The PDK used here is IHP SG13G2 with a modified .lib file: the timing, capacitance and power values were changed, while the .lef, .gds and wire RC files are unchanged. All results below are for the modified .lib, and differ from what the original PDK gives.

## config.mk

```make
export PLATFORM = ihp-sg13g2
export DESIGN_NAME = fifo
export DESIGN_NICKNAME = d
export VERILOG_FILES = /design/src/rtl/fifo_pkg.sv /design/src/rtl/fifo_mem.sv /design/src/rtl/fifo.sv
export SDC_FILE = /design/constraint.sdc
export NUM_CORES = 1
export LEC_CHECK = 0
export ABC_AREA = 1
export CAP_MARGIN = 25
export CORE_ASPECT_RATIO = 0.5
export CORE_MARGIN = 35
export CORE_UTILIZATION = 45
export DETAILED_ROUTE_END_ITERATION = 16
export DONT_BUFFER_PORTS = 1
export LIB_FILES = /design/modified/sg13g2_stdcell_typ_1p20V_25C.lib
export PLACE_DENSITY = 0.71
export SLEW_MARGIN = 20
export SYNTH_ARGS = -nofsm -noshare
export SYNTH_HDL_FRONTEND = slang
export SYNTH_SLANG_ARGS = --single-unit
export TNS_END_PERCENT = 50
```

## constraint.sdc

```tcl
create_clock -name clk -period 1.5 [get_ports clk]
set_clock_uncertainty 0.1 [all_clocks]
set_input_delay 0.225 -clock clk [delete_from_list [all_inputs] [get_ports clk]]
set_output_delay 0.225 -clock clk [all_outputs]
set_load 0.01 [all_outputs]
```

## src/rtl/fifo_pkg.sv

```systemverilog
// ============================================================
// fifo_pkg : shared defaults and widths for the byte FIFO
// Rev 1.0
// ============================================================
`default_nettype none

package fifo_pkg;
  localparam int DATA_WIDTH = 8;
  localparam int DEPTH      = 8;
  localparam int PTR_W      = $clog2(DEPTH);
  localparam int CNT_W      = 8;
endpackage

`default_nettype wire

```

## src/rtl/fifo_mem.sv

```systemverilog
// ============================================================
// fifo_mem : register array, one write port, registered read port
// Rev 1.0
// ============================================================
`default_nettype none

module fifo_mem #(
  parameter int DATA_WIDTH = 8,
  parameter int DEPTH      = 8,
  parameter int ADDR_W     = $clog2(DEPTH)
) (
  input  logic                  clk,
  input  logic                  rst,
  input  logic                  we,
  input  logic [ADDR_W-1:0]     waddr,
  input  logic [DATA_WIDTH-1:0] wdata,
  input  logic                  re,
  input  logic [ADDR_W-1:0]     raddr,
  output logic [DATA_WIDTH-1:0] rdata
);

  logic [DATA_WIDTH-1:0] mem [DEPTH];

  // Storage is deliberately left unreset so it can map onto plain flops or RAM.
  always_ff @(posedge clk) begin
    if (we) mem[waddr] <= wdata;
  end

  always_ff @(posedge clk or negedge rst) begin
    if (!rst)    rdata <= '0;
    else if (re) rdata <= mem[raddr];
  end

endmodule

`default_nettype wire

```

## src/rtl/fifo.sv

```systemverilog
// ============================================================
// fifo : single-clock synchronous FIFO with occupancy counter
// Rev 1.0
// ============================================================
`default_nettype none

module fifo
  import fifo_pkg::*;
#(
  parameter int DATA_WIDTH = fifo_pkg::DATA_WIDTH,
  parameter int DEPTH      = fifo_pkg::DEPTH
) (
  input  logic                  clk,
  input  logic                  rst,
  input  logic [DATA_WIDTH-1:0] buf_in,
  input  logic                  wr_en,
  input  logic                  rd_en,
  output logic [DATA_WIDTH-1:0] buf_out,
  output logic                  buf_empty,
  output logic                  buf_full,
  output logic [CNT_W-1:0]      fifo_counter
);

  localparam int P_W = $clog2(DEPTH);

  logic [P_W-1:0] wr_ptr;
  logic [P_W-1:0] rd_ptr;
  logic           wr_ok;
  logic           rd_ok;

  assign buf_empty = (fifo_counter == '0);
  assign buf_full  = (fifo_counter == CNT_W'(DEPTH));

  // Qualifying with the flags drops overflowing writes and underflowing reads.
  assign wr_ok = wr_en && !buf_full;
  assign rd_ok = rd_en && !buf_empty;

  always_ff @(posedge clk or negedge rst) begin
    if (!rst) begin
      wr_ptr       <= '0;
      rd_ptr       <= '0;
      fifo_counter <= '0;
    end else begin
      if (wr_ok) wr_ptr <= wr_ptr + P_W'(1);
      if (rd_ok) rd_ptr <= rd_ptr + P_W'(1);
      case ({wr_ok, rd_ok})
        2'b10:   fifo_counter <= fifo_counter + CNT_W'(1);
        2'b01:   fifo_counter <= fifo_counter - CNT_W'(1);
        default: fifo_counter <= fifo_counter;
      endcase
    end
  end

  fifo_mem #(
    .DATA_WIDTH (DATA_WIDTH),
    .DEPTH      (DEPTH),
    .ADDR_W     (P_W)
  ) u_mem (
    .clk   (clk),
    .rst   (rst),
    .we    (wr_ok),
    .waddr (wr_ptr),
    .wdata (buf_in),
    .re    (rd_ok),
    .raddr (rd_ptr),
    .rdata (buf_out)
  );

endmodule

`default_nettype wire

```

## ihp-sg13g2_excerpts/config.mk

```make
# Excerpt of ihp-sg13g2/config.mk
# The design's config.mk overrides what is set with ?=.
export DONT_USE_CELLS += \
sg13g2_lgcp_1 \
sg13g2_sighold \
sg13g2_slgcp_1 \
sg13g2_dfrbp_2
export CORE_MARGIN ?= 17.5
export PLACE_DENSITY ?= 0.65
export MIN_ROUTING_LAYER    ?= Metal2
export MAX_ROUTING_LAYER    ?= Metal5
```

## ihp-sg13g2_excerpts/tech.lef

```lef
# Excerpt of ihp-sg13g2/lef/sg13g2_tech.lef
LAYER Metal1
  TYPE ROUTING ;
  DIRECTION HORIZONTAL ;
  PITCH 0.42 ;
  WIDTH 0.16 ;
END Metal1
LAYER Metal2
  TYPE ROUTING ;
  DIRECTION VERTICAL ;
  PITCH 0.48 ;
  WIDTH 0.20 ;
END Metal2
LAYER Metal3
  TYPE ROUTING ;
  DIRECTION HORIZONTAL ;
  PITCH 0.42 ;
  WIDTH 0.20 ;
END Metal3
LAYER Metal4
  TYPE ROUTING ;
  DIRECTION VERTICAL ;
  PITCH 0.48 ;
  WIDTH 0.20 ;
END Metal4
LAYER Metal5
  TYPE ROUTING ;
  DIRECTION HORIZONTAL ;
  PITCH 0.42 ;
  WIDTH 0.20 ;
END Metal5
# Excerpt of ihp-sg13g2/lef/sg13g2_stdcell.lef
SITE CoreSite
  CLASS CORE ;
  SIZE 0.48 BY 3.78 ;
END CoreSite
```

## ihp-sg13g2_excerpts/setRC.tcl

```tcl
# Excerpt of ihp-sg13g2/setRC.tcl
# Resistance in kohm and capacitance in pF, per um of wire. Final timing uses extracted values instead.
set_layer_rc -layer Metal2 -resistance 2.53519E-03 -capacitance 1.69121E-04
set_layer_rc -layer Metal3 -resistance 1.54329E-03 -capacitance 1.82832E-04
set_layer_rc -layer Metal4 -resistance 6.31424E-04 -capacitance 1.66454E-04
set_layer_rc -layer Metal5 -resistance 6.84051E-04 -capacitance 8.57431E-05
set_wire_rc -signal -resistance 2.07259E-03 -capacitance 1.73072E-04
set_wire_rc -clock -resistance 2.48603E-03 -capacitance 1.44812E-04
```

## ihp-sg13g2_excerpts/modified/cells.lib

```liberty
/* modified .lib: these are not the original PDK's values */
/* Excerpt of the modified library that the flow read. It holds, for a selection of cell families,
   the type with the most instances after synthesis (run 1). It also covers part of the worst setup
   path after layout (run 1). Some of that path's arcs have their delay table, with only the index
   points near the path's slews and loads. Where several tables fit an arc's edges, the slowest sets
   its delay; tables that set no delay on this path are left out. The other tables are samples, cut
   to their first index points. Other cells, attributes and tables are omitted. */
/* /design/modified/sg13g2_stdcell_typ_1p20V_25C.lib (modified) */
library (sg13g2_stdcell_typ_1p20V_25C) {
  delay_model : table_lookup;
  capacitive_load_unit (1,pf);
  leakage_power_unit : "1pW";
  time_unit : "1ns";
  voltage_unit : "1V";
  input_threshold_pct_fall : 50;
  input_threshold_pct_rise : 50;
  nom_voltage : 1.2;
  output_threshold_pct_fall : 50;
  output_threshold_pct_rise : 50;
  slew_lower_threshold_pct_fall : 20;
  slew_lower_threshold_pct_rise : 20;
  slew_upper_threshold_pct_fall : 80;
  slew_upper_threshold_pct_rise : 80;
  power_lut_template (POWER_7x7ds1) {
    variable_1 : input_transition_time;
    variable_2 : total_output_net_capacitance;
  }
  lu_table_template (TIMING_DELAY_7x7ds1) {
    variable_1 : input_net_transition;
    variable_2 : total_output_net_capacitance;
  }
  power_lut_template (passive_POWER_7x1ds1) {
    variable_1 : input_transition_time;
  }
  cell (sg13g2_a21oi_1) {
    area : 9.072;
    cell_leakage_power : 165.992;
    pin (Y) {
      direction : "output";
      function : "!((A1*A2)+B1)";
    }
    pin (A1) {
      direction : "input";
      capacitance : 0.0029235;
      rise_capacitance : 0.00289634;
      fall_capacitance : 0.00295066;
    }
    pin (A2) {
      direction : "input";
      capacitance : 0.00295801;
      rise_capacitance : 0.00300295;
      fall_capacitance : 0.00291307;
    }
    pin (B1) {
      direction : "input";
      capacitance : 0.00279194;
      rise_capacitance : 0.00286034;
      fall_capacitance : 0.00272356;
    }
  }
  cell (sg13g2_a21oi_2) {
    area : 14.5152;
    pin (Y) {
      direction : "output";
      function : "!((A1*A2)+B1)";
      timing () {
        related_pin : "A1";
        timing_sense : negative_unate;
        timing_type : combinational;
        cell_rise (TIMING_DELAY_7x7ds1) {
          index_1 ("0.0186, 0.0966, 0.174, 0.3294");
          index_2 ("0.001, 0.0468");
          values ( \
            "0.0303093, 0.126749", \
            "0.0477815, 0.149734", \
            "0.0569701, 0.168995", \
            "0.0675841, 0.20285" \
          );
        }
        cell_fall (TIMING_DELAY_7x7ds1) {
          index_1 ("0.0186, 0.0966");
          index_2 ("0.001, 0.0468, 0.078");
          values ( \
            "0.0256271, 0.0948766, 0.140456", \
            "0.045244, 0.124719, 0.170625" \
          );
        }
      }
    }
    pin (A1) {
      direction : "input";
      capacitance : 0.00563865;
      rise_capacitance : 0.00558537;
      fall_capacitance : 0.00569192;
    }
    pin (A2) {
      direction : "input";
      capacitance : 0.00589787;
      rise_capacitance : 0.00598622;
      fall_capacitance : 0.00580952;
    }
    pin (B1) {
      direction : "input";
      capacitance : 0.00547091;
      rise_capacitance : 0.0056082;
      fall_capacitance : 0.0053336;
    }
  }
  cell (sg13g2_buf_1) {
    area : 7.2576;
    cell_leakage_power : 116.936;
    pin (X) {
      direction : "output";
      function : "A";
      timing () {
        related_pin : "A";
        timing_sense : positive_unate;
        timing_type : combinational;
        cell_rise (TIMING_DELAY_7x7ds1) {
          index_1 ("0.0186, 0.0966, 0.174");
          index_2 ("0.001, 0.0234");
          values ( \
            "0.0372757, 0.0864863", \
            "0.0622307, 0.111921", \
            "0.077841, 0.128084" \
          );
        }
      }
    }
    pin (A) {
      direction : "input";
      capacitance : 0.00221812;
      rise_capacitance : 0.00224688;
      fall_capacitance : 0.00218937;
    }
  }
  cell (sg13g2_dfrbpq_1) {
    area : 48.9888;
    cell_leakage_power : 857.667;
    pin (Q) {
      direction : "output";
      function : "IQ";
      timing () {
        related_pin : "CLK";
        timing_sense : non_unate;
        timing_type : rising_edge;
        cell_fall (TIMING_DELAY_7x7ds1) {
          index_1 ("0.0186, 0.0966");
          index_2 ("0.001, 0.0234, 0.039, 0.0648");
          values ( \
            "0.117257, 0.15893, 0.185236, 0.228653", \
            "0.145839, 0.187608, 0.214018, 0.257413" \
          );
        }
      }
    }
    pin (CLK) {
      direction : "input";
      capacitance : 0.00246502;
      rise_capacitance : 0.00264272;
      fall_capacitance : 0.00225769;
      internal_power () {
        rise_power (passive_POWER_7x1ds1) {
          index_1 ("0.0186, 0.0966");
          values ( \
            "0.0079537, 0.00767556" \
          );
        }
      }
    }
    pin (D) {
      direction : "input";
      capacitance : 0.00126346;
      rise_capacitance : 0.00125448;
      fall_capacitance : 0.00127245;
    }
    pin (RESET_B) {
      direction : "input";
      capacitance : 0.00452713;
      rise_capacitance : 0.00453597;
      fall_capacitance : 0.00451976;
    }
    ff (IQ,IQN) {
      clear : "RESET_B'";
      clocked_on : "CLK";
      next_state : "D";
    }
  }
  cell (sg13g2_inv_1) {
    area : 5.4432;
    cell_leakage_power : 81.2741;
    pin (Y) {
      direction : "output";
      function : "!(A)";
      timing () {
        related_pin : "A";
        timing_sense : negative_unate;
        timing_type : combinational;
        cell_rise (TIMING_DELAY_7x7ds1) {
          index_1 ("0.0186, 0.0966, 0.174");
          index_2 ("0.001, 0.0234, 0.039");
          values ( \
            "0.0172743, 0.0713134, 0.107635", \
            "0.0334601, 0.106998, 0.144767", \
            "0.0415458, 0.135265, 0.177439" \
          );
        }
      }
    }
    pin (A) {
      direction : "input";
      capacitance : 0.00197854;
      rise_capacitance : 0.00201425;
      fall_capacitance : 0.00194284;
    }
  }
  cell (sg13g2_nand2_1) {
    area : 7.2576;
    cell_leakage_power : 85.3079;
    pin (Y) {
      direction : "output";
      function : "!(A*B)";
      timing () {
        related_pin : "A";
        timing_sense : negative_unate;
        timing_type : combinational;
        cell_rise (TIMING_DELAY_7x7ds1) {
          index_1 ("0.0186, 0.0966, 0.174");
          index_2 ("0.001, 0.0234, 0.039");
          values ( \
            "0.0209006, 0.0799115, 0.119688", \
            "0.0402092, 0.119152, 0.160348", \
            "0.049845, 0.150243, 0.196359" \
          );
        }
      }
      internal_power () {
        related_pin : "B";
        rise_power (POWER_7x7ds1) {
          index_1 ("0.0186, 0.0966");
          index_2 ("0.001, 0.0234");
          values ( \
            "0.0012468, 0.0013411", \
            "0.00114929, 0.00125409" \
          );
        }
      }
    }
    pin (A) {
      direction : "input";
      capacitance : 0.00259734;
      rise_capacitance : 0.00263488;
      fall_capacitance : 0.0025598;
    }
    pin (B) {
      direction : "input";
      capacitance : 0.00268031;
      rise_capacitance : 0.00278643;
      fall_capacitance : 0.00257418;
    }
  }
  cell (sg13g2_nor2_1) {
    area : 7.2576;
    cell_leakage_power : 72.1434;
    pin (Y) {
      direction : "output";
      function : "!(A+B)";
    }
    pin (A) {
      direction : "input";
      capacitance : 0.00282783;
      rise_capacitance : 0.00280133;
      fall_capacitance : 0.00285434;
    }
    pin (B) {
      direction : "input";
      capacitance : 0.00271473;
      rise_capacitance : 0.00278328;
      fall_capacitance : 0.00264617;
    }
  }
  cell (sg13g2_nor2b_2) {
    area : 12.7008;
    pin (Y) {
      direction : "output";
      function : "!(A+!B_N)";
      timing () {
        related_pin : "A";
        timing_sense : negative_unate;
        timing_type : combinational;
        cell_rise (TIMING_DELAY_7x7ds1) {
          index_1 ("0.0186, 0.0966");
          index_2 ("0.001, 0.0468, 0.078");
          values ( \
            "0.0270353, 0.146888, 0.226241", \
            "0.0451487, 0.177974, 0.25745" \
          );
        }
      }
    }
    pin (A) {
      direction : "input";
      capacitance : 0.00527463;
      rise_capacitance : 0.00542002;
      fall_capacitance : 0.00512926;
    }
    pin (B_N) {
      direction : "input";
      capacitance : 0.00249284;
      rise_capacitance : 0.00253427;
      fall_capacitance : 0.00245141;
    }
  }
  cell (sg13g2_o21ai_1) {
    area : 9.072;
    cell_leakage_power : 105.111;
    pin (Y) {
      direction : "output";
      function : "!((A1+A2)*B1)";
      timing () {
        related_pin : "A1";
        timing_sense : negative_unate;
        timing_type : combinational;
        cell_rise (TIMING_DELAY_7x7ds1) {
          index_1 ("0.0186, 0.0966, 0.174");
          index_2 ("0.001, 0.0234, 0.039");
          values ( \
            "0.0715204, 0.239281, 0.354153", \
            "0.102023, 0.273954, 0.389129", \
            "0.121856, 0.303629, 0.419225" \
          );
        }
      }
      internal_power () {
        related_pin : "B1";
        rise_power (POWER_7x7ds1) {
          index_1 ("0.0186, 0.0966, 0.174");
          index_2 ("0.001, 0.0234");
          values ( \
            "0.00184697, 0.00240706", \
            "0.00167971, 0.00214965", \
            "0.00184142, 0.00199189" \
          );
        }
      }
    }
    pin (A1) {
      direction : "input";
      capacitance : 0.00229265;
      rise_capacitance : 0.00235564;
      fall_capacitance : 0.00222967;
    }
    pin (A2) {
      direction : "input";
      capacitance : 0.00227161;
      rise_capacitance : 0.00239873;
      fall_capacitance : 0.00214449;
    }
    pin (B1) {
      direction : "input";
      capacitance : 0.00218255;
      rise_capacitance : 0.00224374;
      fall_capacitance : 0.00212136;
    }
  }
  cell (sg13g2_or2_1) {
    area : 9.072;
    cell_leakage_power : 166.598;
    pin (X) {
      direction : "output";
      function : "(A+B)";
      timing () {
        related_pin : "A";
        timing_sense : positive_unate;
        timing_type : combinational;
        cell_rise (TIMING_DELAY_7x7ds1) {
          index_1 ("0.0186, 0.0966");
          index_2 ("0.001, 0.0234");
          values ( \
            "0.0366384, 0.0795216", \
            "0.0607948, 0.104018" \
          );
        }
      }
    }
    pin (A) {
      direction : "input";
      capacitance : 0.0021725;
      rise_capacitance : 0.00216418;
      fall_capacitance : 0.00218081;
    }
    pin (B) {
      direction : "input";
      capacitance : 0.00202147;
      rise_capacitance : 0.00206708;
      fall_capacitance : 0.00197584;
    }
  }
  cell (sg13g2_tiehi) {
    area : 7.2576;
    cell_leakage_power : 51.6788;
    pin (L_HI) {
      direction : "output";
      function : "1";
    }
  }
  cell (sg13g2_xnor2_1) {
    area : 14.5152;
    cell_leakage_power : 149.971;
    pin (Y) {
      direction : "output";
      function : "!(A^B)";
      timing () {
        related_pin : "B";
        timing_sense : positive_unate;
        timing_type : combinational;
        when : "A";
        cell_fall (TIMING_DELAY_7x7ds1) {
          index_1 ("0.0186, 0.0966");
          index_2 ("0.001, 0.0234");
          values ( \
            "0.0633071, 0.143607", \
            "0.091483, 0.173906" \
          );
        }
      }
    }
    pin (A) {
      direction : "input";
      capacitance : 0.00556557;
      rise_capacitance : 0.00559843;
      fall_capacitance : 0.00553271;
    }
    pin (B) {
      direction : "input";
      capacitance : 0.00503743;
      rise_capacitance : 0.00505851;
      fall_capacitance : 0.00501634;
    }
  }
}
```

The following results are with the modified .lib, not the original.
Word-level counts from Yosys, hierarchy flattened --
Memories as Yosys holds them, arrays and structs flattened. A register that Yosys moved wholly into a read port is not among the register bits. Index checks and enable logic that the tools add are counted.
Word-level totals: bits in registers 14, latch bits 0, bits in writable memories 64, ROM bits 0, bits of input ports 12, logic and storage cells 21, memories 1
Memories:
- u_mem.mem | words 8, width 8, rd ports 1, clocked after memory_dff 1, write ports 1, line fifo_mem.sv:22 | logic [DATA_WIDTH-1:0] mem [DEPTH];
Operators by class: add/subtract/negate cells 4, multiply operators 0, divide/modulo/power cells 0, $lt $le $gt $ge 0, equality and inequality tests 3, shifts and indexed selects 0, multiplexer cells 3, bitwise operators 0, reduce and logical (&&, ||, !) cells 7
Operator list (number):
- 8-bit one-hot mux with 2 select lines | 1
- 8-bit by 1-bit adder with 8-bit output (second input constant) | 1
- 8-bit by 4-bit equality test with 1-bit output (second input constant) | 1
- 8-bit logical NOT | 1
- 8-bit by 1-bit subtractor with 8-bit output (second input constant) | 1
- 3-bit by 1-bit adder with 3-bit output (second input constant) | 2
- 1-bit logical NOT | 3
- 2-bit by 1-bit equality test with 1-bit output (second input constant) | 1
- 2-bit equality test (second input constant) | 1
- 1-bit logical AND | 2
- 1-bit 2-to-1 mux | 2
- 2-bit nonzero test | 1

Depth between registers and ports, before layout --
Gate-level depths: netlist (run 1).
depth in word-level cells 5, gate-level depth with buffers 15, mapped depth without buffers 15

Modules after synthesis --
From an unflattened synthesis (run 1), not the netlist that was laid out.
Second synthesis, totals: cells, all modules 523, area total of the unflattened synthesis 8150.2 um^2
Modules (own cells, without submodules):
- fifo_mem | times used 1, cells an instance 412, area each 6533.7 um^2, sequential area each 3527.2 um^2
- fifo | times used 1, cells an instance 111, area each 1616.6 um^2, sequential area each 685.8 um^2

Worst setup path before layout (run 1) --
OpenSTA, ideal clock, no wires.
path type register to register, start register fifo_counter[0], end register fifo_counter[7], setup time 90 ps, arrival 1048 ps, required time 1310 ps, slack 262 ps, stages on the path, launching flop included 16, path buffers 0, cells stage by stage dfrbpq_1 -> nor2_1 -> nand2_1 -> nor2b_2 -> nand2_2 -> nand2_2 -> nand2_2 -> nor2_2 -> a21oi_2 -> a21oi_2 -> nand3_1 -> a21oi_2 -> a21oi_2 -> xnor2_1 -> nand2_1 -> nand2_1
On the way: word-level cells in the longest chain between the ends 5
Ends and longest elaborated chain:
- start, declared | line fifo.sv:21 | output logic [CNT_W-1:0] fifo_counter
- start signal, assigned | line fifo.sv:47 | 2'b10: fifo_counter <= fifo_counter + CNT_W'(1);
- start signal, assigned | line fifo.sv:48 | 2'b01: fifo_counter <= fifo_counter - CNT_W'(1);
- start signal, assigned | line fifo.sv:49 | default: fifo_counter <= fifo_counter;
- parallel branches: the longest is 5 deep, another holds 8-bit by 1-bit subtractor with 8-bit output
Several ways; the timed one is not identified. A chain may end at the register's enable or synchronous reset.

Worst setup path in the final report (run 1) --
start register fifo_counter[7], end register fifo_counter[7]
The elaborated chain is that of the path after synthesis.

Use of the excerpt's cells after synthesis (run 1) --
Instances and area:
- dfrbpq_1 | number 86, total area 4213.0 um^2
- o21ai_1 | number 81, total area 734.8 um^2
- nand2_1 | number 79, total area 573.4 um^2
- inv_1 | number 45, total area 244.9 um^2
- a21oi_1 | number 36, total area 326.6 um^2
- nor2_1 | number 28, total area 203.2 um^2
- buf_1 | number 21, total area 152.4 um^2
- xnor2_1 | number 12, total area 174.2 um^2
- a21oi_2 | number 4, total area 58.1 um^2
- nor2b_2 | number 1, total area 12.7 um^2
- or2_1 | number 1, total area 9.1 um^2
- tiehi | number 1, total area 7.3 um^2
- other types (10) | number 66, total area 656.7 um^2
- all cells | number 461, total area 7366.3 um^2

Slew, load and delay along the final worst setup path (run 1) --
Extracted parasitics: loads include the wires, and delays are computed at the effective capacitance, not at the whole load.
Start of the path: path type register to register, launch clock arrival 0.2028 ns
Arc by arc:
- dfrbpq_1 | timing arc CLK->Q, transitions rise->fall, wire delay to the input 0.0000 ns, slew at the input 0.0190 ns, load capacitance 0.0316 pF, cell delay 0.1728 ns
- nor2_1 | timing arc A->Y, transitions fall->rise, wire delay to the input 0.0002 ns, slew at the input 0.0778 ns, load capacitance 0.0037 pF, cell delay 0.0673 ns
- nand2_1 | timing arc B->Y, transitions rise->fall, wire delay to the input 0.0000 ns, slew at the input 0.0513 ns, load capacitance 0.0065 pF, cell delay 0.0640 ns
- nor2b_2 | timing arc A->Y, transitions fall->rise, wire delay to the input 0.0000 ns, slew at the input 0.0479 ns, load capacitance 0.0131 pF, cell delay 0.0668 ns
- nand2_2 | timing arc A->Y, transitions rise->fall, wire delay to the input 0.0001 ns, slew at the input 0.0645 ns, load capacitance 0.0090 pF, cell delay 0.0551 ns
- nand2_2 | timing arc A->Y, transitions fall->rise, wire delay to the input 0.0000 ns, slew at the input 0.0417 ns, load capacitance 0.0286 pF, cell delay 0.0643 ns
- nand2_2 | timing arc A->Y, transitions rise->fall, wire delay to the input 0.0003 ns, slew at the input 0.0639 ns, load capacitance 0.0335 pF, cell delay 0.1101 ns
- nor2_2 | timing arc B->Y, transitions fall->rise, wire delay to the input 0.0003 ns, slew at the input 0.1049 ns, load capacitance 0.0110 pF, cell delay 0.0791 ns
- a21oi_2 | timing arc B1->Y, transitions rise->fall, wire delay to the input 0.0001 ns, slew at the input 0.0648 ns, load capacitance 0.0157 pF, cell delay 0.0382 ns
- a21oi_2 | timing arc A1->Y, transitions fall->rise, wire delay to the input 0.0002 ns, slew at the input 0.0512 ns, load capacitance 0.0138 pF, cell delay 0.0650 ns
- nand3_1 | timing arc A->Y, transitions rise->fall, wire delay to the input 0.0001 ns, slew at the input 0.0588 ns, load capacitance 0.0110 pF, cell delay 0.1106 ns
- a21oi_2 | timing arc A1->Y, transitions fall->rise, wire delay to the input 0.0001 ns, slew at the input 0.1050 ns, load capacitance 0.0112 pF, cell delay 0.0716 ns
- a21oi_2 | timing arc A1->Y, transitions rise->fall, wire delay to the input 0.0002 ns, slew at the input 0.0518 ns, load capacitance 0.0062 pF, cell delay 0.0423 ns
- xnor2_1 | timing arc B->Y, transitions fall->fall, wire delay to the input 0.0001 ns, slew at the input 0.0352 ns, load capacitance 0.0033 pF, cell delay 0.0777 ns
- nand2_1 | timing arc A->Y, transitions fall->rise, wire delay to the input 0.0000 ns, slew at the input 0.0392 ns, load capacitance 0.0038 pF, cell delay 0.0340 ns
- nand2_1 | timing arc A->Y, transitions rise->fall, wire delay to the input 0.0000 ns, slew at the input 0.0335 ns, load capacitance 0.0017 pF, cell delay 0.0345 ns
End of the path: arrival 1.3580 ns, required time 1.5161 ns, slack 0.1581 ns

The following results are with the modified .lib, not the original.
==> results of run 1 <==
critical path, stage by stage, from the launching register on:
cell and delay [ns]:
dfrbpq_1 0.17, nor2_1 0.07, nand2_1 0.06, nor2b_2 0.07, nand2_2 0.06, nand2_2 0.06, nand2_2 0.11, nor2_2 0.08
a21oi_2 0.04, a21oi_2 0.07, nand3_1 0.11, a21oi_2 0.07, a21oi_2 0.04, xnor2_1 0.08, nand2_1 0.03, nand2_1 0.03
power breakdown:
| part | internal, W | switching, W |
|---|---|---|
| sequential | 0.00327 | 0.000435 |
| combinational | 0.000614 | 0.00117 |
| clock | 0.00132 | 0.000690 |
worst min-delay path by stage:
stage | cells after the start | from | slack, ns | endpoint
3_5_place_dp | 2 | u_mem.mem[5][0] | 0.11 | u_mem.mem[5][0]
6_report | 2 | buf_in[4] | 0.01 | u_mem.mem[5][4]
2_1_floorplan | 2 | u_mem.mem[5][0] | 0.1 | u_mem.mem[5][0]
3_3_place_gp | 2 | u_mem.mem[5][3] | 0.11 | u_mem.mem[5][3]
5_1_grt | 2 | buf_in[4] | 0.002 | u_mem.mem[5][4]
4_1_cts | 2 | buf_in[4] | 0.001 | u_mem.mem[5][4]
layer usage:
| layer | global-route usage [%] | vias to the layer above | part of all wire, % |
|---|---|---|---|
| Metal5 | 0 | - | 0.27 |
| Metal4 | 0.05286 | 7 | 3.4 |
| Metal3 | 8.449 | 82 | 46 |
| Metal2 | 11.20 | 1461 | 51 |
| Metal1 | - | 1763 | - |
kinds of logic (layout without fill, tap and decap cells):
logic type	Yosys count	after routing
AO/OA/AOI/OAI	131	131
XOR/XNOR	13	13
buffers and inverters	67	126
AND/OR/NAND/NOR	163	163
flip-flops	86	86
other	1	64
what timing repair did:
item	in CTS	in global routing
endpoints found under the setup margin	0	3
resized for setup	0	1
setup buffers	0	0
hold buffers	13	0
hold endpoints to repair	15	0
through the flow:
| step | setup WS (ns) | power, W | std cells | area [um^2] | hold slack, ns |
|---|---|---|---|---|---|
| 6_report | 0.1581 | 0.007495 | 583 | 9025 | 0.009724 |
| 3_3_place_gp | 0.1796 | 0.005394 | 542 | 7963 | 0.1078 |
| 4_1_cts | 0.1208 | 0.007543 | 582 | 9016 | 0.001437 |
| 2_1_floorplan | 0.2618 | 0.004788 | 524 | 7824 | 0.09745 |
| 3_5_place_dp | 0.1661 | 0.005459 | 542 | 7963 | 0.1094 |
| 5_1_grt | 0.0007097 | 0.007995 | 583 | 9025 | 0.002128 |
cells in the final DEF, fill, tap and decap left out, drive strengths merged:
| cell type | instances |
|---|---|
| a21o | 1 |
| a221oi | 5 |
| dfrbpq | 86 |
| a22oi | 4 |
| xnor2 | 12 |
| nand2b | 14 |
| tiehi | 64 |
| dlygate4sd3 | 13 |
| a21oi | 40 |
| or2 | 1 |
| o21ai | 81 |
| nand3 | 29 |
| buf | 67 |
| inv | 46 |
| nor2b | 5 |
| nor2 | 31 |
| nand2 | 83 |
| xor2 | 1 |
state kept, by name (all words and copies together) (netlist names):
register      flops
u_mem.mem        64
fifo_counter      8
u_mem.rdata       8
rd_ptr            3
wr_ptr            3
layout make-up:
class | count | share of cell area [%]
clock buffer | 27 | 9.308
inverter | 46 | 2.835
multi-input combinational | 307 | 30.34
sequential | 86 | 46.70
tie | 64 | 5.147
timing repair buffer | 53 | 5.669
==> flow_summary.ini, run 1 <==
[worst_setup_path]
cp-startpoint = fifo_counter[7]
crit_fanout = 6
cp-end-kind = flip-flop
worstPathArrival_ns = 1.36
crit_type = flip-flop to flip-flop
r2r_slack_ns = 0.16
cp.required_ns = 1.52
startpoint_type = flip-flop
endpoint = fifo_counter[7]
r2r-end = fifo_counter[7]
reg2regPathDepth = 15
reg2reg_from = fifo_counter[7]

[yosys]
synthXorXnorAreaFrac_pct = 2.562
synth_comb_area_leader = simple AND/OR/NAND/NOR gates
yosysWarningCount = 1
avgSynthCellArea_um2 = 15.98
synth_cells = 461
yosysSeqAreaShare_pct = 57.19
synth_area_leaders = dfrbpq_1 (57%), o21ai_1 (10%), nand2_1 (7.8%), a21oi_1 (4.4%), nand3_1 (3.6%)
synth_common_cells = dfrbpq_1 (86), o21ai_1 (81), nand2_1 (79), inv_1 (45), a21oi_1 (36)
synthSimpleGateAreaFrac_pct = 17.66
synth_top_area_share_pct = 57.19
netlist_area_um2 = 7366
synthMuxAreaShare_pct = 0
synth_seq_cells = 86
ys_types = 22
synth_area_leader_cell = dfrbpq_1
synth.most_common_cell = dfrbpq_1
synth_compound_area_share_pct = 16.94
synthFlopType = dfrbpq_1

[outcome]
status = complete, but fails checks
violations = max-fanout violations

[hold_path]
hold_class = primary input to flip-flop

[power]
p_leak_nw = 473.4
ir_drop_mv = 20.28
powerDensity_nw_per_um2 = 830.4

[timing]
setup_viol = 0
min_period_over_period_pct = 89.46
period_needed_ns = 1.342
fmax_mhz = 745.2
worstMarginPinSlew_ns = 0.2526
drv_slew = 0
drv_fanout = 1
rsz0062_at_grt = false
fin_setup_tns_ns = 0
relSlewSlack_pct = 89.93
finalHoldViolCount = 0

[grt]
grt_pass1_wl_mm = 22.38
grtUsageTotal_pct = 4.863
grt_max_degree = 17
antenna_found_initial = 0
first_global_vias = 3447
grt_overflow = 0

[place]
port_buffers = 0
gp_congestion = 0.5052
place.detailed.hpwl_mm = 10.40

[drt]
drc = 0
vias = 3313
wl_metal2_mm = 7.204
wl_metal4_um = 480
avgRoutedWirePerCell_um = 24.45
first_iter_violations = 185
first_pass_iters = 4
vias_per_cell = 5.683
routed_wl_mm = 14.25
dr_wl_metal3_mm = 6.530
drt.antenna.violating_nets = 0

[final_layout]
drive_above_1_share_pct = 7.376
nets = 587
regArea_um2 = 4215
area_delta_synth_final_pct = 22.51
fin_util_pct = 57.52
num-fill-cells = 803
n_antenna_cell = 0
multi_input_area_um2 = 2738

[clocking]
cts_sinks = 86
cts_root_buffer = buf_8
tritoncts = built
htree_levels = 4
clk_pin_slew_worst_paths_ns = 0.02
clk_latency_ns = 0.21
numCtsBuffers = 17
clockBufferDepth = 2

[floorplan]
initial_core_util_pct = 46.95
rows = 23
die_w_um = 250.9
dieArea_um2 = 40270
tap_cells = 0
coreArea_um2 = 15690
ios = 30
die_h_um = 160.5

[run]
cap_violations = 0
(Power assumes the default switching activity.)
==> inputs of run 2 (changes only) <==
--- a/config.mk
+++ b/config.mk
@@ -14,6 +14,7 @@
 export DONT_BUFFER_PORTS = 1
 export LIB_FILES = /design/modified/sg13g2_stdcell_typ_1p20V_25C.lib
 export PLACE_DENSITY = 0.71
+export SKIP_CTS_REPAIR_TIMING = 1
 export SLEW_MARGIN = 20
 export SYNTH_ARGS = -nofsm -noshare
 export SYNTH_HDL_FRONTEND = slang
==> constraint.sdc (replaced) <==
create_clock -name clk -period 1.5 [get_ports clk]
set_clock_uncertainty 0.1 [all_clocks]
set_input_delay 0.15 -clock clk [delete_from_list [all_inputs] [get_ports clk]]
set_output_delay 0.15 -clock clk [all_outputs]
set_load 0.01 [all_outputs]
The following results are with the modified .lib, not the original.
==> run 2 against run 1 <==
The flow still finishes with violations (max-fanout violations). Die area did not move. Clock power barely moved. Non-clock buffer count fell by 5. Worst setup slack improved by 0.0025 ns. Power fell by 0.19%. Global-route usage fell by 0.21 points. Combinational power barely moved. Wire length fell by 3.4%.
==> flow_summary.ini, run 2 (synthesis gave the netlist of run 1 again) <==
[outcome]
status = complete, but fails checks
violations = max-fanout violations

[drt]
drt.antenna.violating_nets = 0
vias = 3290
routed_wl_mm = 13.77
dr_wl_metal3_mm = 6.212
avgRoutedWirePerCell_um = 23.82
first_iter_violations = 190
first_pass_iters = 4
drc = 0
vias_per_cell = 5.692
wl_metal2_mm = 7.065
wl_metal4_um = 387

[clocking]
clk_latency_ns = 0.22
htree_levels = 4
cts_root_buffer = buf_8
tritoncts = built
cts_sinks = 86
numCtsBuffers = 17
clk_pin_slew_worst_paths_ns = 0.02
clockBufferDepth = 2

[timing]
fin_setup_tns_ns = 0
period_needed_ns = 1.339
relSlewSlack_pct = 81.78
drv_fanout = 2
rsz0062_at_grt = false
finalHoldViolCount = 0
drv_slew = 0
setup_viol = 0
worstMarginPinSlew_ns = 0.4569
hold_ws_ns = 0.03410
min_period_over_period_pct = 89.29
fmax_mhz = 746.6

[worst_setup_path]
cp-startpoint = fifo_counter[7]
reg2reg_from = fifo_counter[7]
r2r_slack_ns = 0.16
worstPathArrival_ns = 1.35
startpoint_type = flip-flop
reg2regPathDepth = 15
cp-end-kind = flip-flop
r2r-end = fifo_counter[7]
crit_type = flip-flop to flip-flop
cp.required_ns = 1.52
endpoint = fifo_counter[7]
crit_fanout = 6

[place]
placedCellCount = 542
gp_congestion = 0.5052
port_buffers = 0
place.detailed.hpwl_mm = 10.40

[final_layout]
nets = 582
largest_register_ff_count = 64
reg_top3 = u_mem.mem (64), fifo_counter (8), u_mem.rdata (8)
regMostFlops = u_mem.mem
drive_above_1_share_pct = 7.439
n_antenna_cell = 0
layout_commonest_cell = dfrbpq_1
final_cells = 578
area_delta_synth_final_pct = 21.53
final_cell_mix = dfrbpq_1 (85), o21ai_1 (81), nand2_1 (79)

[floorplan]
initial_core_util_pct = 46.95
rows = 23
tap_cells = 0
dieArea_um2 = 40270
die_w_um = 250.9
die_h_um = 160.5
coreArea_um2 = 15690
ios = 30

[power]
p_leak_nw = 474.8
powerDensity_nw_per_um2 = 835.6
ir_drop_mv = 20.35

[grt]
grt_pass1_wl_mm = 21.53
grtUsageTotal_pct = 4.650
grt_max_degree = 23
grt_overflow = 0
antenna_found_initial = 0
first_global_vias = 3381

[hold_path]
hold_class = primary input to flip-flop
min_from = buf_in[4]

[run]
cap_violations = 0
==> run 2: cell type report <==
class                           count  area [um^2]
Clock buffer                       27        840.1
Fill cell                         812         6739
Inverter                           46        255.8
Multi-Input combinational cell    307         2738
Sequential cell                    86         4215
Tie cell                           64        464.5
Timing Repair Buffer               48        439.1
==> run 2: how the worst min path moves through the flow <==
stage,end,cells past startpoint
final,u_mem.mem[4][4],2
after global routing,u_mem.mem[4][6],2
after CTS,fifo_counter[3],0
after detailed placement,u_mem.mem[5][0],2
after global placement,u_mem.mem[5][3],2
after floorplan,u_mem.mem[5][0],2
==> run 2: routing by layer <==
| layer | track usage [%] | share of wire (%) | vias up |
|---|---|---|---|
| Metal5 | 0 | 0.76 | - |
| Metal2 | 10.70 | 51 | 1445 |
| Metal4 | 0.05286 | 2.8 | 9 |
| Metal1 | - | - | 1753 |
| Metal3 | 8.081 | 45 | 83 |
==> run 2: through the flow <==
step                      area [um^2]  worst slack [ns]  utilization [%]  power, W
final                            8952            0.1606            57.05  0.007481
after global routing             8952         0.0002879            57.05  0.007986
after CTS                        8803            0.1208            56.11  0.007517
after detailed placement         7963            0.1661            50.75  0.005459
after global placement           7963            0.1796            50.75  0.005394
after floorplan                  7824            0.2618                -  0.004788
==> run 2: where the power goes <==
group,switching (W),internal (W)
Combinational,0.00116,0.000610
Sequential,0.000432,0.00327
Clock,0.000689,0.00132
Total,0.00228,0.00520
==> run 2: critical path, stage by stage, from the launching register on <==
cell and delay (ns):
dfrbpq_1 0.17, nor2_1 0.07, nand2_1 0.06, nor2b_2 0.07
nand2_2 0.05, nand2_2 0.06, nand2_2 0.11, nor2_2 0.08
a21oi_2 0.04, a21oi_2 0.06, nand3_1 0.11, a21oi_2 0.07
a21oi_2 0.04, xnor2_1 0.08, nand2_1 0.03, nand2_1 0.03
==> inputs of run 3 (changes only) <==
--- a/config.mk
+++ b/config.mk
@@ -6,6 +6,7 @@
 export NUM_CORES = 1
 export LEC_CHECK = 0
 export ABC_AREA = 1
+export ABC_CLOCK_PERIOD_IN_PS = 1500
 export CAP_MARGIN = 25
 export CORE_ASPECT_RATIO = 0.5
 export CORE_MARGIN = 35
@@ -14,6 +15,7 @@
 export DONT_BUFFER_PORTS = 1
 export LIB_FILES = /design/modified/sg13g2_stdcell_typ_1p20V_25C.lib
 export PLACE_DENSITY = 0.71
+export REMOVE_ABC_BUFFERS = 1
 export SKIP_CTS_REPAIR_TIMING = 1
 export SLEW_MARGIN = 20
 export SYNTH_ARGS = -nofsm -noshare
The following results are with the modified .lib, not the original.
==> run 3 against run 2 <==
The flow still finishes with violations (max-fanout violations). Global-route usage about the same. Critical path depth down 5. Core utilization down 0.058 points. Final cell count unchanged. Maximum frequency up 0.17%. Largest cell class unchanged. Wire length up 0.75%.
==> flow_summary.ini, run 3 (synthesis gave the netlist of run 1 again) <==
[outcome]
status = complete, but fails checks
violations = max-fanout violations

[floorplan]
die_w_um = 250.9
rows = 23
ios = 30
initial_core_util_pct = 46.95
coreArea_um2 = 15690
tap_cells = 0
dieArea_um2 = 40270
die_h_um = 160.5

[worst_setup_path]
startpoint_type = flip-flop
critPathSlowestCell = dfrbpq_1
cp.required_ns = 1.51
crit_chain = nor2_2, nor2b_2, nand2_2, nand2_2, nor2b_1, nand3_1, buf_2, buf_1, buf_1, o21ai_1
cp-end-kind = flip-flop
max_stage_delay_ns = 0.20
crit_fanout = 6
crit_family = simple AND/OR/NAND/NOR gates
worstPathArrival_ns = 1.34
path_buf_inv = 3
crit_type = flip-flop to flip-flop

[drt]
drc = 0
first_iter_violations = 201
vias_per_cell = 5.751
first_pass_iters = 4
avgRoutedWirePerCell_um = 24.00
drt.antenna.violating_nets = 0
routed_wl_mm = 13.87
vias = 3324

[run]
cap_violations = 0

[grt]
grtUsageTotal_pct = 4.617
grt_max_degree = 23
antenna_found_initial = 0
grt_pass1_wl_mm = 21.34
first_global_vias = 3397
grt_overflow = 0

[timing]
fmax_mhz = 747.9
hold_ws_ns = 0.01487
fin_setup_tns_ns = 0
drv_fanout = 2
drv_slew = 0
finalHoldViolCount = 0
relSlewSlack_pct = 81.00
setup_ws_ns = 0.1629
setup_viol = 0
rsz0062_at_grt = false
worstMarginPinSlew_ns = 0.4764
period_needed_ns = 1.337
min_period_over_period_pct = 89.14

[place]
gp_congestion = 0.4929
place.detailed.hpwl_mm = 10.23
pre_cts_ws_ns = 0.1347
placedCellCount = 539
port_buffers = 0

[final_layout]
final_cells = 578
n_antenna_cell = 0
layout_commonest_cell = dfrbpq_1
drive_above_1_share_pct = 7.093
area_delta_synth_final_pct = 21.40
nets = 582
regMostFlops = u_mem.mem
final_cell_mix = dfrbpq_1 (86), o21ai_1 (81), nand2_1 (79)
reg_top3 = u_mem.mem (64), fifo_counter (8), u_mem.rdata (8)
largest_register_ff_count = 64
num-fill-cells = 817

[clocking]
numCtsBuffers = 17
cts_sinks = 86
cts_root_buffer = buf_8
htree_levels = 4
tritoncts = built
clk_pin_slew_worst_paths_ns = 0.02
clockBufferDepth = 2
clk_latency_ns = 0.21

[power]
p_sw_share_pct = 30.35
power_frac_comb_pct = 23.4
p_int_w = 0.005191
ir_drop_mv = 17.83
p_leak_nw = 473.7
seqPwrFrac_pct = 49.6
power_switching_w = 0.002262
powerDensity_nw_per_um2 = 833.5
clkPwrFrac_pct = 27.0

[hold_path]
hold_class = primary input to flip-flop
## run 3: worst reg2reg max path: cells and delay by family, from the launching register on
kind            cells  stage delay [ns]
compound gates      1             0.10
buf+inv             3             0.22
flops               1             0.20
simple gates        6             0.61
## run 3: path summary, 6_finish.rpt
check	from	to	slack (ns)	depth (start not counted)
max	fifo_counter[4]	u_mem.mem[3][6]	0.16	10
min	buf_in[0]	u_mem.mem[7][0]	0.01	2
max reg2reg	fifo_counter[4]	u_mem.mem[3][6]	0.16	10
min reg2reg	u_mem.mem[5][3]	u_mem.mem[5][3]	0.11	2
max in group asynchronous	rst	u_mem.rdata[1]	0.67	1
min in group asynchronous	rst	fifo_counter[3]	0.60	1
## run 3: layout make-up
cell class / count / area (um^2) / share of cell area (%)
Clock buffer: 27 / 840.1 / 9.393
Inverter: 46 / 255.8 / 2.861
Multi-Input combinational cell: 307 / 2738 / 30.61
Sequential cell: 86 / 4213 / 47.11
Tie cell: 64 / 464.5 / 5.194
Timing Repair Buffer: 48 / 431.8 / 4.829
## run 3: power by group through the flow
stage | logic, W | registers (W) | clock network, W
5_1_grt | 0.00202 | 0.00379 | 0.00215
6_report | 0.00174 | 0.00370 | 0.00201
2_1_floorplan | 0.00111 | 0.00362 | 0
3_5_place_dp | 0.00169 | 0.00372 | 0
4_1_cts | 0.00171 | 0.00372 | 0.00205
3_3_place_gp | 0.00164 | 0.00370 | 0
## run 3: metal layers
layer | vias to the layer above | GRT usage [%] | part of all wire, % | wire, um
Metal1 | 1751 | - | - | -
Metal2 | 1495 | 10.50 | 50 | 6893
Metal3 | 78 | 8.107 | 46 | 6450
Metal4 | 0 | 0.07400 | 3.8 | 529
Metal5 | - | 0 | 0 | 0
## run 3: stage by stage
stage	total power, W	util (%)	instance area, um^2
2_1_floorplan	0.004735	-	7671
6_report	0.007454	57.00	8943
3_5_place_dp	0.005417	50.56	7933
3_3_place_gp	0.005338	50.56	7933
4_1_cts	0.007483	55.91	8773
5_1_grt	0.007955	57.00	8943
